`src/rtl/csi2_pkg.sv`:
```
// -----------------------------------------------------------------------------
// csi2_pkg
// Shared definitions for the CSI-2 D-PHY HS lane aligner:
//   byte_t         - one HS lane byte
//   SYNC_BYTE      - default SoT sync byte (0xB8, LSB received first)
//   align_state_t  - global aligner FSM states
//   hamming1()     - true when two bytes differ in exactly one bit
// -----------------------------------------------------------------------------
package csi2_pkg;

    typedef logic [7:0] byte_t;

    localparam byte_t SYNC_BYTE = 8'hB8;

    typedef enum logic [2:0] {
        ST_IDLE,
        ST_HUNT,
        ST_ALIGN,
        ST_STREAM,
        ST_ERR
    } align_state_t;

    function automatic logic hamming1(input byte_t a, input byte_t b);
        byte_t x;
        x = a ^ b;
        // exactly one bit set: non-zero and a power of two
        return (x != '0) && ((x & (x - 8'd1)) == '0);
    endfunction

endpackage

```
`src/rtl/csi2_lane_sync.sv`:
```
// -----------------------------------------------------------------------------
// csi2_lane_sync
// One HS lane: previous-byte register, SoT sync offset search over the
// 16-bit window {cur, prev}, lock flag/offset, and a small deskew FIFO.
// Optional feature macro: HS_ALIGN_SOFT_SYNC_EN (accept Hamming-distance-1
// sync windows when no exact match exists at any offset).
// Ports:
//   clk, rst   - byte clock, synchronous active-high reset
//   clear      - flush lane state and FIFO (HS inactive or deskew timeout)
//   hunt_en    - offset search permitted this cycle
//   in_valid   - in_byte carries a new gearbox byte
//   in_byte    - unaligned byte, LSB received first
//   pop        - pop one aligned byte (common to all lanes)
//   locked     - lane has found its sync offset
//   hit        - sync found this cycle (lock takes effect next cycle)
//   head       - aligned byte presented for the current pop
// -----------------------------------------------------------------------------
module csi2_lane_sync
    import csi2_pkg::*;
#(
    parameter byte_t       SYNC  = SYNC_BYTE,
    parameter int unsigned DEPTH = 4
) (
    input  logic       clk,
    input  logic       rst,
    input  logic       clear,
    input  logic       hunt_en,
    input  logic       in_valid,
    input  logic [7:0] in_byte,
    input  logic       pop,
    output logic       locked,
    output logic       hit,
    output logic [7:0] head
);

    localparam int unsigned AW = (DEPTH > 1) ? $clog2(DEPTH) : 1;
    localparam int unsigned CW = $clog2(DEPTH + 1);

    byte_t          prev;
    logic [15:0]    window;
    logic [2:0]     off;
    logic [2:0]     off_sel;
    logic           found;
    byte_t          aligned;
    logic           push;
    logic           bypass;
    byte_t          mem [DEPTH];
    logic [AW-1:0]  wr_ptr;
    logic [AW-1:0]  rd_ptr;
    logic [CW-1:0]  count;

    function automatic logic [AW-1:0] ptr_next(input logic [AW-1:0] p);
        return (p == AW'(DEPTH - 1)) ? '0 : p + 1'b1;
    endfunction

    assign window = {in_byte, prev};

    // Lowest exact offset first; soft matches only considered if no exact hit.
    always_comb begin
        found   = 1'b0;
        off_sel = '0;
        for (int unsigned k = 0; k < 8; k++) begin
            if (!found && (window[k +: 8] == SYNC)) begin
                found   = 1'b1;
                off_sel = 3'(k);
            end
        end
`ifdef HS_ALIGN_SOFT_SYNC_EN
        for (int unsigned k = 0; k < 8; k++) begin
            if (!found && hamming1(window[k +: 8], SYNC)) begin
                found   = 1'b1;
                off_sel = 3'(k);
            end
        end
`endif
    end

    assign hit     = hunt_en && in_valid && !locked && found;
    assign aligned = window[off +: 8];
    assign push    = locked && in_valid;
    // Empty FIFO with simultaneous push/pop: the byte passes straight through,
    // so the last-locking lane adds no latency.
    assign bypass  = push && pop && (count == '0);
    assign head    = (count == '0) ? aligned : mem[rd_ptr];

    always_ff @(posedge clk) begin
        if (push && !bypass) begin
            mem[wr_ptr] <= aligned;
        end
    end

    always_ff @(posedge clk) begin
        if (rst || clear) begin
            prev   <= '0;
            locked <= 1'b0;
            off    <= '0;
            wr_ptr <= '0;
            rd_ptr <= '0;
            count  <= '0;
        end else begin
            if (in_valid) begin
                prev <= in_byte;
            end
            if (hit) begin
                locked <= 1'b1;
                off    <= off_sel;
            end
            if (!bypass) begin
                if (push) begin
                    wr_ptr <= ptr_next(wr_ptr);
                end
                if (pop) begin
                    rd_ptr <= ptr_next(rd_ptr);
                end
                if (push && !pop) begin
                    count <= count + 1'b1;
                end else if (pop && !push) begin
                    count <= count - 1'b1;
                end
            end
        end
    end

endmodule

```
`src/rtl/csi2_hs_lane_aligner.sv`:
```
// -----------------------------------------------------------------------------
// csi2_hs_lane_aligner
// Multi-lane D-PHY HS byte aligner: per-lane SoT sync search and lock,
// lane deskew, and emission of lane-aligned byte vectors with one valid.
// Optional feature macro: HS_ALIGN_SOFT_SYNC_EN (soft sync match, see
// csi2_lane_sync).
// Ports:
//   clk, rst   - byte clock, synchronous active-high reset
//   hs_active  - all lanes in HS mode
//   in_valid   - new gearbox byte on every lane
//   in_data    - unaligned bytes, lane n in [8n+7:8n]
//   out_valid  - out_data holds one aligned byte per lane
//   out_data   - aligned bytes, lane n in [8n+7:8n]
//   locked     - per-lane lock status
//   sync_err   - one-cycle pulse on deskew timeout
// -----------------------------------------------------------------------------
module csi2_hs_lane_aligner
    import csi2_pkg::*;
#(
    parameter int unsigned LANES    = 2,
    parameter byte_t       SYNC     = SYNC_BYTE,
    parameter int unsigned SKEW_MAX = 3
) (
    input  logic               clk,
    input  logic               rst,
    input  logic               hs_active,
    input  logic               in_valid,
    input  logic [8*LANES-1:0] in_data,
    output logic               out_valid,
    output logic [8*LANES-1:0] out_data,
    output logic [LANES-1:0]   locked,
    output logic               sync_err
);

    align_state_t       state;
    align_state_t       state_nxt;
    logic [2:0]         skew_cnt;
    logic [LANES-1:0]   hit;
    logic [LANES-1:0]   lock_nxt;
    logic [8*LANES-1:0] heads;
    logic               any_lock;
    logic               all_lock;
    logic               hunt_en;
    logic               pop;
    logic               timeout;
    logic               clear;

    // Lock view including locks found this cycle, so simultaneous final
    // lock beats a timeout in the same cycle.
    assign lock_nxt = locked | hit;
    assign any_lock = |lock_nxt;
    assign all_lock = &lock_nxt;
    assign hunt_en  = (state == ST_HUNT) || (state == ST_ALIGN);
    assign pop      = hs_active && in_valid && (state == ST_STREAM);
    assign timeout  = hs_active && in_valid && (state == ST_ALIGN) && !all_lock &&
                      ((skew_cnt + 3'd1) == 3'(SKEW_MAX));
    assign clear    = !hs_active || timeout;

    for (genvar n = 0; n < LANES; n++) begin : g_lane
        csi2_lane_sync #(
            .SYNC  (SYNC),
            .DEPTH (SKEW_MAX + 1)
        ) u_lane (
            .clk      (clk),
            .rst      (rst),
            .clear    (clear),
            .hunt_en  (hunt_en),
            .in_valid (in_valid),
            .in_byte  (in_data[8*n +: 8]),
            .pop      (pop),
            .locked   (locked[n]),
            .hit      (hit[n]),
            .head     (heads[8*n +: 8])
        );
    end

    always_comb begin
        state_nxt = state;
        if (!hs_active) begin
            state_nxt = ST_IDLE;
        end else begin
            unique case (state)
                ST_IDLE:   state_nxt = ST_HUNT;
                ST_HUNT: begin
                    if (all_lock)      state_nxt = ST_STREAM;
                    else if (any_lock) state_nxt = ST_ALIGN;
                end
                ST_ALIGN: begin
                    if (all_lock)     state_nxt = ST_STREAM;
                    else if (timeout) state_nxt = ST_ERR;
                end
                ST_STREAM: state_nxt = ST_STREAM;
                ST_ERR:    state_nxt = ST_ERR;
                default:   state_nxt = ST_IDLE;
            endcase
        end
    end

    always_ff @(posedge clk) begin
        if (rst) begin
            state     <= ST_IDLE;
            skew_cnt  <= '0;
            out_valid <= 1'b0;
            out_data  <= '0;
            sync_err  <= 1'b0;
        end else begin
            state     <= state_nxt;
            out_valid <= pop;
            sync_err  <= timeout;
            if (pop) begin
                out_data <= heads;
            end
            if (state != ST_ALIGN) begin
                skew_cnt <= '0;
            end else if (in_valid && hs_active) begin
                skew_cnt <= skew_cnt + 3'd1;
            end
        end
    end

endmodule

```
`config.mk`:
```
export PLATFORM = asap7
export DESIGN_NAME = csi2_hs_lane_aligner
export DESIGN_NICKNAME = d
export VERILOG_FILES = /design/src/rtl/csi2_pkg.sv /design/src/rtl/csi2_lane_sync.sv /design/src/rtl/csi2_hs_lane_aligner.sv
export SDC_FILE = /design/constraint.sdc
export NUM_CORES = 1
export LEC_CHECK = 0
export ABC_AREA = 1
export CAP_MARGIN = 20
export CORE_MARGIN = 2
export CORE_UTILIZATION = 55
export CORNER = WC
export DETAILED_ROUTE_END_ITERATION = 10
export DONT_BUFFER_PORTS = 1
export PLACE_DENSITY = 0.72
export SYNTH_ARGS = -nofsm -noshare
export SYNTH_HDL_FRONTEND = slang
export SYNTH_SLANG_ARGS = --single-unit
```
`constraint.sdc`:
```
# times in ps, capacitances in fF
create_clock -name clk -period 600 [get_ports clk]
set_input_delay 90 -clock clk [delete_from_list [all_inputs] [get_ports clk]]
set_output_delay 90 -clock clk [all_outputs]
set_load 10 [all_outputs]
```
; After elaboration in Yosys (flattened, before gate mapping)
; Memory sizes are Yosys's and may differ from the RTL's. A register that Yosys moved wholly into a read port is not among the register bits.
; Cells that the tools add are included.
; Widths: inputs -> output; s select.
[totals]
memories = 2
register_bits = 62
ramBits = 64
[op_classes]
n_reduce_logical = 78
n_shift = 2
add_sub_neg = 9
bitwise_logic = 4
n_mux = 53
n_eq_ne = 28
[mem_list]
columns = name, words, word_bits, read_ports, rd_clocked_by_memory_dff, write_ports, line_no
row1 = g_lane[0].u_lane.mem, 4, 8, 1, 1, 1, csi2_lane_sync.sv:47  ; byte_t mem [DEPTH];
row2 = g_lane[1].u_lane.mem, 4, 8, 1, 1, 1, csi2_lane_sync.sv:47
[op_table]
columns = cell, n
row1 = $eq 8x8->1 const B, 16
row2 = $mux 3, 16
row3 = $logic_and 1x1->1, 36
row4 = $shiftx 16x4->8, 2
row5 = $mux 2, 12
row6 = $logic_not 1->1, 23
row7 = $mux 1, 22
row8 = $mux 8, 2
row9 = $reduce_and 2->1, 8
row10 = $pmux 3 s5, 1
row11 = $add 3x1->3 const B, 3
row12 = $eq 3x2->1 const B, 3
row13 = $logic_not 3->1, 3
row14 = $add 2x1->2 const B, 4
row15 = $eq 2x2->1 const B, 4
row16 = $ne 3x3->1 const B, 2
row17 = $reduce_or 2->1, 3
row18 = $sub 3x1->3 const B, 2
row19 = $reduce_bool 2->1, 2
row20 = $eq 3x1->1 const B, 1
row21 = $eq 3x3->1 const B, 1
row22 = $logic_or 1x1->1, 3
row23 = $ne 3x2->1 const B, 1
row24 = $not 1->1, 3
row25 = $or 2x2->2, 1

; Logic depth before layout (Yosys ltp)
; Gate-level depths: netlist of run 1.
[depth]
ltp_word = 32
ltp_mapped = 13
ltp_nobuf = 12

; By module
; Synthesis of run 1 repeated with hierarchy kept, for this count alone.
[unflattened]
hier_cells = 1048
area_unflattened_um2 = 121.889
[modules_own_cells]
columns = module, cells_each, area_per_inst_um2, seq_area_each_um2, instances
row1 = csi2_lane_sync (g_lane[0].u_lane), 463, 52.692, 15.455, 1
row2 = csi2_lane_sync (g_lane[1].u_lane), 452, 51.701, 15.455, 1
row3 = csi2_hs_lane_aligner, 133, 17.496, 6.998, 1

; Least setup slack after synthesis of run 1
; OpenSTA, ideal clock, no wires.
[synth_path]
path_kind = flip-flop to flip-flop
from = reg g_lane[1].u_lane.prev[5]
to = reg g_lane[0].u_lane.count[2]
n_path_buf = 1
slack_ps = 112.5
period_less_slack_ps = 487.5
stages_incl_launch_ff = 13
required_ps = 570.0
arrival_ps = 457.5
cell_sequence = DFFHQNx1 INVx1 NAND2x1 NOR2x1 NAND2x1 NAND2x1 NOR2x1 AOI21x1 NOR2x1 OAI21x1 OAI21x1 BUFx4f NOR2x1
[synth_between]
elab_chain_cells = 31
elab_cells_between_ends = 36
[synth_rtl]
columns = item, line_no
row1 = "start, declared", csi2_lane_sync.sv:39  ; byte_t prev;
row2 = "start signal, assigned", csi2_lane_sync.sv:102  ; prev <= in_byte;
row3 = $eq 8x8->1, csi2_lane_sync.sv:63  ; if (!found && (window[k +: 8] == SYNC)) begin
row4 = $mux 1, csi2_lane_sync.sv:63
row5 = $logic_not 1->1, csi2_lane_sync.sv:63
row6 = $logic_and 1x1->1, csi2_lane_sync.sv:63
row7 = $mux 1, csi2_lane_sync.sv:63
row8 = $logic_not 1->1, csi2_lane_sync.sv:63
row9 = $logic_and 1x1->1, csi2_lane_sync.sv:63
row10 = $mux 1, csi2_lane_sync.sv:63
row11 = (+14 left out), --
row12 = $mux 1 *, csi2_lane_sync.sv:63
row13 = $logic_and 1x1->1 *, csi2_lane_sync.sv:78  ; assign hit = hunt_en && in_valid && !locked && found;
row14 = $or 2x2->2 *, csi2_hs_lane_aligner.sv:50  ; assign lock_nxt = locked | hit;
row15 = $reduce_and 2->1 *, csi2_hs_lane_aligner.sv:52  ; assign all_lock = &lock_nxt;
row16 = $logic_not 1->1 *, csi2_hs_lane_aligner.sv:55  ; assign timeout = hs_active && in_valid && (state == ST_ALIGN) && !all_lock &&
row17 = $logic_and 1x1->1 * (2 in a row), csi2_hs_lane_aligner.sv:55
row18 = $logic_or 1x1->1 *, csi2_hs_lane_aligner.sv:57  ; assign clear = !hs_active || timeout;
row19 = $logic_or 1x1->1 *, csi2_lane_sync.sv:93  ; if (rst || clear) begin
row20 = "end signal, assigned", csi2_lane_sync.sv:116  ; count <= count + 1'b1;
row21 = "end signal, assigned", csi2_lane_sync.sv:118  ; count <= count - 1'b1;
row22 = "end, declared", csi2_lane_sync.sv:50  ; logic [CW-1:0] count;
; Every way passes the cells marked *; elsewhere a longest branch is shown, timed or not.
; A chain may end at the register's enable or synchronous reset.

; Final worst setup path of run 1
[layout_path]
from = reg g_lane[1].u_lane.prev[5]
to = reg g_lane[0].u_lane.off[0]
[layout_between]
elab_chain_cells = 31
elab_cells_between_ends = 36
[layout_rtl]
columns = item, line_no
row1 = $eq 8x8->1, csi2_lane_sync.sv:63
row2 = $mux 1, csi2_lane_sync.sv:63
row3 = $logic_not 1->1, csi2_lane_sync.sv:63
row4 = $logic_and 1x1->1, csi2_lane_sync.sv:63
row5 = $mux 1, csi2_lane_sync.sv:63
row6 = $logic_not 1->1, csi2_lane_sync.sv:63
row7 = $logic_and 1x1->1, csi2_lane_sync.sv:63
row8 = $mux 1, csi2_lane_sync.sv:63
row9 = (+14 left out), --
row10 = $mux 1 *, csi2_lane_sync.sv:63
row11 = $logic_and 1x1->1 *, csi2_lane_sync.sv:78
row12 = $or 2x2->2 *, csi2_hs_lane_aligner.sv:50
row13 = $reduce_and 2->1 *, csi2_hs_lane_aligner.sv:52
row14 = $logic_not 1->1 *, csi2_hs_lane_aligner.sv:55
row15 = $logic_and 1x1->1 * (2 in a row), csi2_hs_lane_aligner.sv:55
row16 = $logic_or 1x1->1 *, csi2_hs_lane_aligner.sv:57
row17 = $logic_or 1x1->1 *, csi2_lane_sync.sv:93
row18 = "end signal, assigned", csi2_lane_sync.sv:106  ; off <= off_sel;
row19 = "end, declared", csi2_lane_sync.sv:41  ; logic [2:0] off;
; Marks and branches as above.

==> metrics.txt, run 1 <==
Tot GR Track Use 0.0729; vias in the first global route roughly 6,500; ant diodes 0; DRC violations left 0; post-CTS setup buffer count 0; Worst EP arrival 657 ps; Final Hold Viols 0; clock-pin slew on the worst setup and hold paths 24 ps; beginning of the critical path g_lane[1].u_lane.prev[5]$_SDFFE_PP0P_; Placed Cells 1,046; Max-Cap Viols 0; Cell Area, Placed 111 um2; crit share post-route 0.933; full die area 330 um2; RD Place Congestion around 0.56; register bit total from synthesis 130; Setup Viol. Count Final 0; final instance area 119 um2; Slew HR 0.467; total grt overflow 0; Row Count 51; Syn Nets 990; Worst-Skew Late Latency 124 ps; TritonCTS clock tree built; M3 wire length 867 um; Routed wire per std cell ~1.8 um; largest net degree at the start of global routing 27; dpl ws ~55 ps; port bufs 0; CTS root buffer BUFx4; FMAX 1.79 GHz; Syn Area/Cell 0.114 um2; fill count 1,082; sequential fraction of the synthesis area 0.343; worst min-delay path class input pin to flop; total clock sinks 130; first-pass GRT wire length approximately 3100 um; Final min period 560 ps; H-tree depth 4; # hold bufs at CTS 10; die width 18.2 um; Cells after Synth just under 1,000; power density cells 4170 nW/um2; Mapped Area 110 um2; CTS Buf Count 17; crit path capture type flop; Worst setup SP type flop; peak supply drop approximately 2000 uV; status completed; Slew Viols, Final 0; Iteration-0 DRC Markers 152; CP Max Fanout 20; RSZ-0062 raised after global routing no; Distinct cells, synth 28; Initial Utilization 0.569; CORE AREA 194 um2; Die H between 15 and 20 um; length of the first detailed-routing pass in iterations 6; IO Pins 40; via count 7,291; Post-DRT Antenna Nets 0; Slew @ Worst Pin 170 ps; synth-to-layout area growth 7.49%; layout cell share with drive strength beyond 1 0.187; Via density 6.70; DR WL M4 between 150 and 200 um; fin cells around 1,100; final WL 1940 um; Layout Nets 994; DP Wirelength 1440 um; Layout Skew between 8 and 9 ps; setup TNS 0 ps; worst path required time roughly 700 ps; yosys warns 1; Pleak 1530 nW; post_cts resized 0; DRT M2 WL 870 um; Max clock buf depth 2; overall power 0.495 mW; critical path class flop to flop; reg2reg start g_lane[1].u_lane.prev[5]$_SDFFE_PP0P_; worst hold path startpoint in_data[11]; Final WS setup ~40 ps
[logic make-up after synthesis]
kind of cell | Yosys count | share of synthesized area
XOR/XNOR | 12 | 0.0174
AO/OA/AOI/OAI | 298 | 0.266
flip-flops | 130 | 0.343
buffers and inverters | 170 | 0.0864
AND/OR/NAND/NOR | 360 | 0.286
[cell type report]
type                       instances  area [um2]  area share
clock inverter                     9        1.30      0.0109
timing repair buffer              38        2.96      0.0249
clock buffer                      23        5.35      0.0451
multi-input combinational        670        62.9       0.530
inverter                         117        5.22      0.0440
sequential                       130        37.9       0.320
tap                              102        2.97      0.0251
[cell usage in the layout (no fill, tap or decap), types with 2 or more instances in the layout]
cell type	count
OR3x1	8
OA21x2	59
NAND2x1	125
INVx6	2
XOR2x2	8
BUFx6f	2
AND3x1	9
AOI221x1	7
XNOR2x2	4
AOI21x1	29
BUFx10	16
INVx1	113
INVx3	6
CKINVDCx5p33	2
NOR2x1	183
OAI21x1	7
OA22x2	2
AO21x1	183
OR2x2	2
AOI211x1	2
BUFx3	3
BUFx24	4
DFFHQNx1	130
AND4x1	2
OAI22x1	2
OA211x2	6
INVx5	2
AND2x2	30
BUFx4f	2
BUFx2	33
[Yosys cell counts]
master / instances / area share
NOR2x1: 183 / 0.15
DFFHQNx1: 130 / 0.34
AND4x1: 2 / 0.0018
OAI22x1: 2 / 0.0026
AOI221x1: 7 / 0.013
XOR2x2: 8 / 0.012
AO32x1: 1 / 0.0011
BUFx4f: 3 / 0.0032
XNOR2x2: 4 / 0.0058
AOI21x1: 29 / 0.031
OAI21x1: 7 / 0.0074
OR3x1: 8 / 0.0063
BUFx3: 2 / 0.0016
AOI211x1: 2 / 0.0032
INVx3: 3 / 0.0020
BUFx2: 44 / 0.029
NAND3x1: 1 / 0.0015
INVx2: 1 / 0.00053
OA211x2: 6 / 0.0063
NAND2x1: 125 / 0.099
OA22x2: 2 / 0.0026
AO21x1: 183 / 0.15
BUFx6f: 4 / 0.0053
OR2x2: 2 / 0.0016
AND3x1: 9 / 0.0071
AND2x2: 30 / 0.024
OA21x2: 59 / 0.055
INVx1: 113 / 0.045
[power breakdown]
part           leakage (nW)  total (mW)  internal [mW]  switching (mW)
Combinational          1040      0.0389         0.0173          0.0206
Clock                   128       0.246          0.156          0.0895
Sequential              363       0.211          0.207         0.00341
Total                  1530       0.495          0.380           0.114
[path summary, 6_finish.rpt]
kind,slack (ps),end,cells past startpoint
setup / recovery,40,g_lane[0].u_lane.off[0]$_SDFFE_PP0P_,12
setup reg to reg,40,g_lane[0].u_lane.off[0]$_SDFFE_PP0P_,12
hold reg to reg,91,out_data[3]$_SDFFE_PP0P_,1
hold / removal,4,g_lane[1].u_lane.prev[3]$_SDFFE_PP0P_,3
[registers in the layout (all words and copies together) (netlist names), 2 cells and up, named ones only]
signal	flops
g_lane.u_lane.count	6
g_lane.u_lane.locked	2
g_lane.u_lane.mem	64
g_lane.u_lane.off	6
g_lane.u_lane.prev	16
g_lane.u_lane.rd_ptr	4
g_lane.u_lane.wr_ptr	4
out_data	16
skew_cnt	3
state	3
[stage by stage]
step / util / hold slack [ps]
3_5_place_dp: 0.573 / 87.4
5_1_grt: 0.611 / 1.57
4_1_cts: 0.611 / 0.706
3_3_place_gp: 0.573 / 87.9
6_report: 0.611 / 4.12
2_1_floorplan: - / 86.1
[worst max-delay path: stages (launching register included)]
cell	delay, ps
DFFHQNx1	103
INVx1	50
NAND2x1	31
NOR2x1	25
NAND2x1	22
NAND2x1	24
NOR2x1	19
AOI21x1	36
NOR2x1	43
OAI21x1	37
OAI21x1	50
BUFx6f	61
AOI21x1	26
[per-layer routing]
layer	global-route usage	vias up	part of all wire
M7	0	-	0
M6	0	0	0
M5	0.0182	0	0.026
M4	0.0226	37	0.078
M3	0.133	287	0.45
M2	0.182	3860	0.45
M1	-	3107	-
(Power assumes the default switching activity.)
==> run 2, diff against run 1 <==
--- a/config.mk
+++ b/config.mk
@@ -6,12 +6,14 @@
 export NUM_CORES = 1
 export LEC_CHECK = 0
 export ABC_AREA = 1
-export CAP_MARGIN = 20
+export CAP_MARGIN = 5
 export CORE_MARGIN = 2
 export CORE_UTILIZATION = 55
 export CORNER = WC
+export CTS_CLUSTER_DIAMETER = 15
 export DETAILED_ROUTE_END_ITERATION = 10
 export DONT_BUFFER_PORTS = 1
+export MAX_ROUTING_LAYER = M5
 export PLACE_DENSITY = 0.72
 export SYNTH_ARGS = -nofsm -noshare
 export SYNTH_HDL_FRONTEND = slang
==> run 2 against run 1 <==
  * Combinational power hardly changed
  * Setup slack better by 16 ps
  * Clock skew is 0.96 ps lower
  * Worst hold slack better by 2.6 ps
  * Clock power is 5% higher
  * Global-route usage is 2.2 points higher
  * Sequential power hardly changed
  * Register-to-register slack better by 16 ps
  * Critical endpoint is now g_lane[0].u_lane.prev[6]$_SDFFE_PP0P_
==> metrics.txt, run 2 (synthesis results as in run 1) <==
Tot GR Track Use 0.0947 (was 0.0729); Layout Skew 7.99 ps (was 8.95 ps); via count 7,271 (was 7,291); synth-to-layout area growth 7.29% (was 7.49%); Slew HR 0.457 (was 0.467); Layout Nets 993 (was 994); first-pass GRT wire length 3150 um (was 3130 um); length of the first detailed-routing pass in iterations 5 (was 6); CORE AREA 194 um2 (unchanged); Setup Viol. Count Final 0 (unchanged); Via density 6.68 (was 6.70); largest stage delay on the critical path 121 ps (was 103 ps); Pleak 1540 nW (was 1530 nW); Iteration-0 DRC Markers 174 (was 152); crit share post-route 0.907 (was 0.933); Post-DRT Antenna Nets 0 (unchanged); Die H 18.2 um (unchanged); Max clock buf depth 2 (unchanged); RSZ-0062 raised after global routing no (unchanged); Routed wire per std cell 1.78 um (about the same); ant diodes 0 (unchanged); Final min period 544 ps (was 560 ps); status completed (unchanged); post_cts resized 0 (unchanged); Initial Utilization 0.569 (unchanged); die width 18.2 um (unchanged); final WL 1940 um (about the same); DR WL M4 144 um (was 152 um); largest registers g_lane.u_lane.mem: 64 flops, g_lane.u_lane.prev: 16 flops, out_data: 16 flops (unchanged); CP Max Fanout 24 (was 20); Worst-Skew Late Latency 122 ps (was 124 ps); most frequent cells in the layout NOR2x1 (183), AO21x1 (183), DFFHQNx1 (130), NAND2x1 (125), INVx1 (113) (unchanged); CTS Buf Count 17 (unchanged); power density cells 4290 nW/um2 (was 4170 nW/um2); clock-pin slew on the worst setup and hold paths 22 ps (was 24 ps); port bufs 0 (unchanged); vias in the first global route 6,653 (was 6,464); DRT M2 WL 888 um (was 870 um); Worst EP arrival 653 ps (was 657 ps); peak supply drop 1930 uV (was 1980 uV); CP delay by family, top simple AND/OR/NAND/NOR gates (unchanged); DRC violations left 0 (unchanged); worst min-delay path class input pin to flop (unchanged); Max-Cap Viols 0 (unchanged); total grt overflow 0 (unchanged); worst path required time 709 ps (was 698 ps); FMAX 1.84 GHz (was 1.79 GHz); max reg flops 64 (unchanged); cell repeated most along the worst path NOR2x1; TritonCTS clock tree built (unchanged); uppermost routed layer M5 (unchanged); M3 wire length 857 um (was 867 um); largest net degree at the start of global routing 25 (was 27); Row Count 51 (unchanged); Final Hold Viols 0 (unchanged); Top reg by flops g_lane.u_lane.mem (unchanged); H-tree depth 4 (unchanged); Worst setup SP type flop (unchanged); # hold bufs at CTS 10 (unchanged); DP Wirelength 1440 um (about the same); Slew Viols, Final 0 (unchanged); RD Place Congestion 0.605 (was 0.555); CP cell instances INVx3 > NAND2x1 > NOR2x1 > NAND2x1 > NAND2x1 > NOR2x1 > AOI21x1 > NOR2x1 > OAI21x1 > OAI21x1 > BUFx3 > NOR2x1 (was INVx1 > NAND2x1 > NOR2x1 > NAND2x1 > NAND2x1 > NOR2x1 > AOI21x1 > NOR2x1 > OAI21x1 > OAI21x1 > BUFx6f > AOI21x1); total clock sinks 130 (unchanged); crit path capture type flop (unchanged); full die area 330 um2 (unchanged); post-CTS setup buffer count 0 (unchanged); layout cell share with drive strength beyond 1 0.187 (about the same); post-layout util 0.610 (was 0.611); WP buf/inv 2 (unchanged); setup TNS 0 ps (unchanged); CTS root buffer BUFx4 (unchanged); Slew @ Worst Pin 174 ps (was 170 ps); critical path class flop to flop (unchanged); slowest stage cell, crit path DFFHQNx1 (unchanged); IO Pins 40 (unchanged)
-- run 2: path summary, 6_finish.rpt --
path,end,slack (ps),startpoint,depth (start not counted)
min,g_lane[0].u_lane.prev[2]$_SDFFE_PP0P_,7,in_data[2],3
max,g_lane[0].u_lane.prev[6]$_SDFFE_PP0P_,56,g_lane[1].u_lane.prev[7]$_SDFFE_PP0P_,12
min reg2reg,out_data[5]$_SDFFE_PP0P_,90,out_data[5]$_SDFFE_PP0P_,1
max reg2reg,g_lane[0].u_lane.prev[6]$_SDFFE_PP0P_,56,g_lane[1].u_lane.prev[7]$_SDFFE_PP0P_,12
-- run 2: final cells by class --
type                    instances  area (um2)
clock buffers                  27        6.14
clock inverters                 5       0.481
fillers                      1040        75.7
inverters                     117        5.22
multi-input cells             670        62.9
flip-flops and latches        130        37.9
well taps                     102        2.97
repair buffers                 37        2.77
-- run 2: layer usage --
metal  up-vias  GRT usage
M1        3105          -
M2        3871      0.180
M3         267      0.134
M4          28     0.0232
M5           0     0.0181
M6           0          -
M7           -          -
-- run 2: report_power, final --
part,leakage [nW],switching [mW],internal [mW]
sequential,363,0.00339,0.207
clock,137,0.0855,0.174
combinational,1040,0.0205,0.0170
total,1540,0.109,0.397
-- run 2: stage by stage --
step | worst slack [ps] | std cells | power [mW] | area [um2] | hold slack [ps]
2_1_floorplan | 112 | 970 | 0.253 | 110 | 86.1
3_3_place_gp | 70.4 | 1046 | 0.254 | 111 | 88.2
3_5_place_dp | 63.6 | 1046 | 0.254 | 111 | 88.5
4_1_cts | 53.5 | 1088 | 0.511 | 118 | 3.57
5_1_grt | 22.7 | 1088 | 0.520 | 118 | 2.77
6_report | 56.0 | 1088 | 0.508 | 118 | 6.68
-- run 2: worst reg2reg max path, delay by kind of cell, from the launching register on --
kind / cells / stage delay, ps
buffers and inverters: 2 / 120
AND/OR/NAND/NOR: 7 / 199
flip-flops: 1 / 121
AO/OA/AOI/OAI: 3 / 90
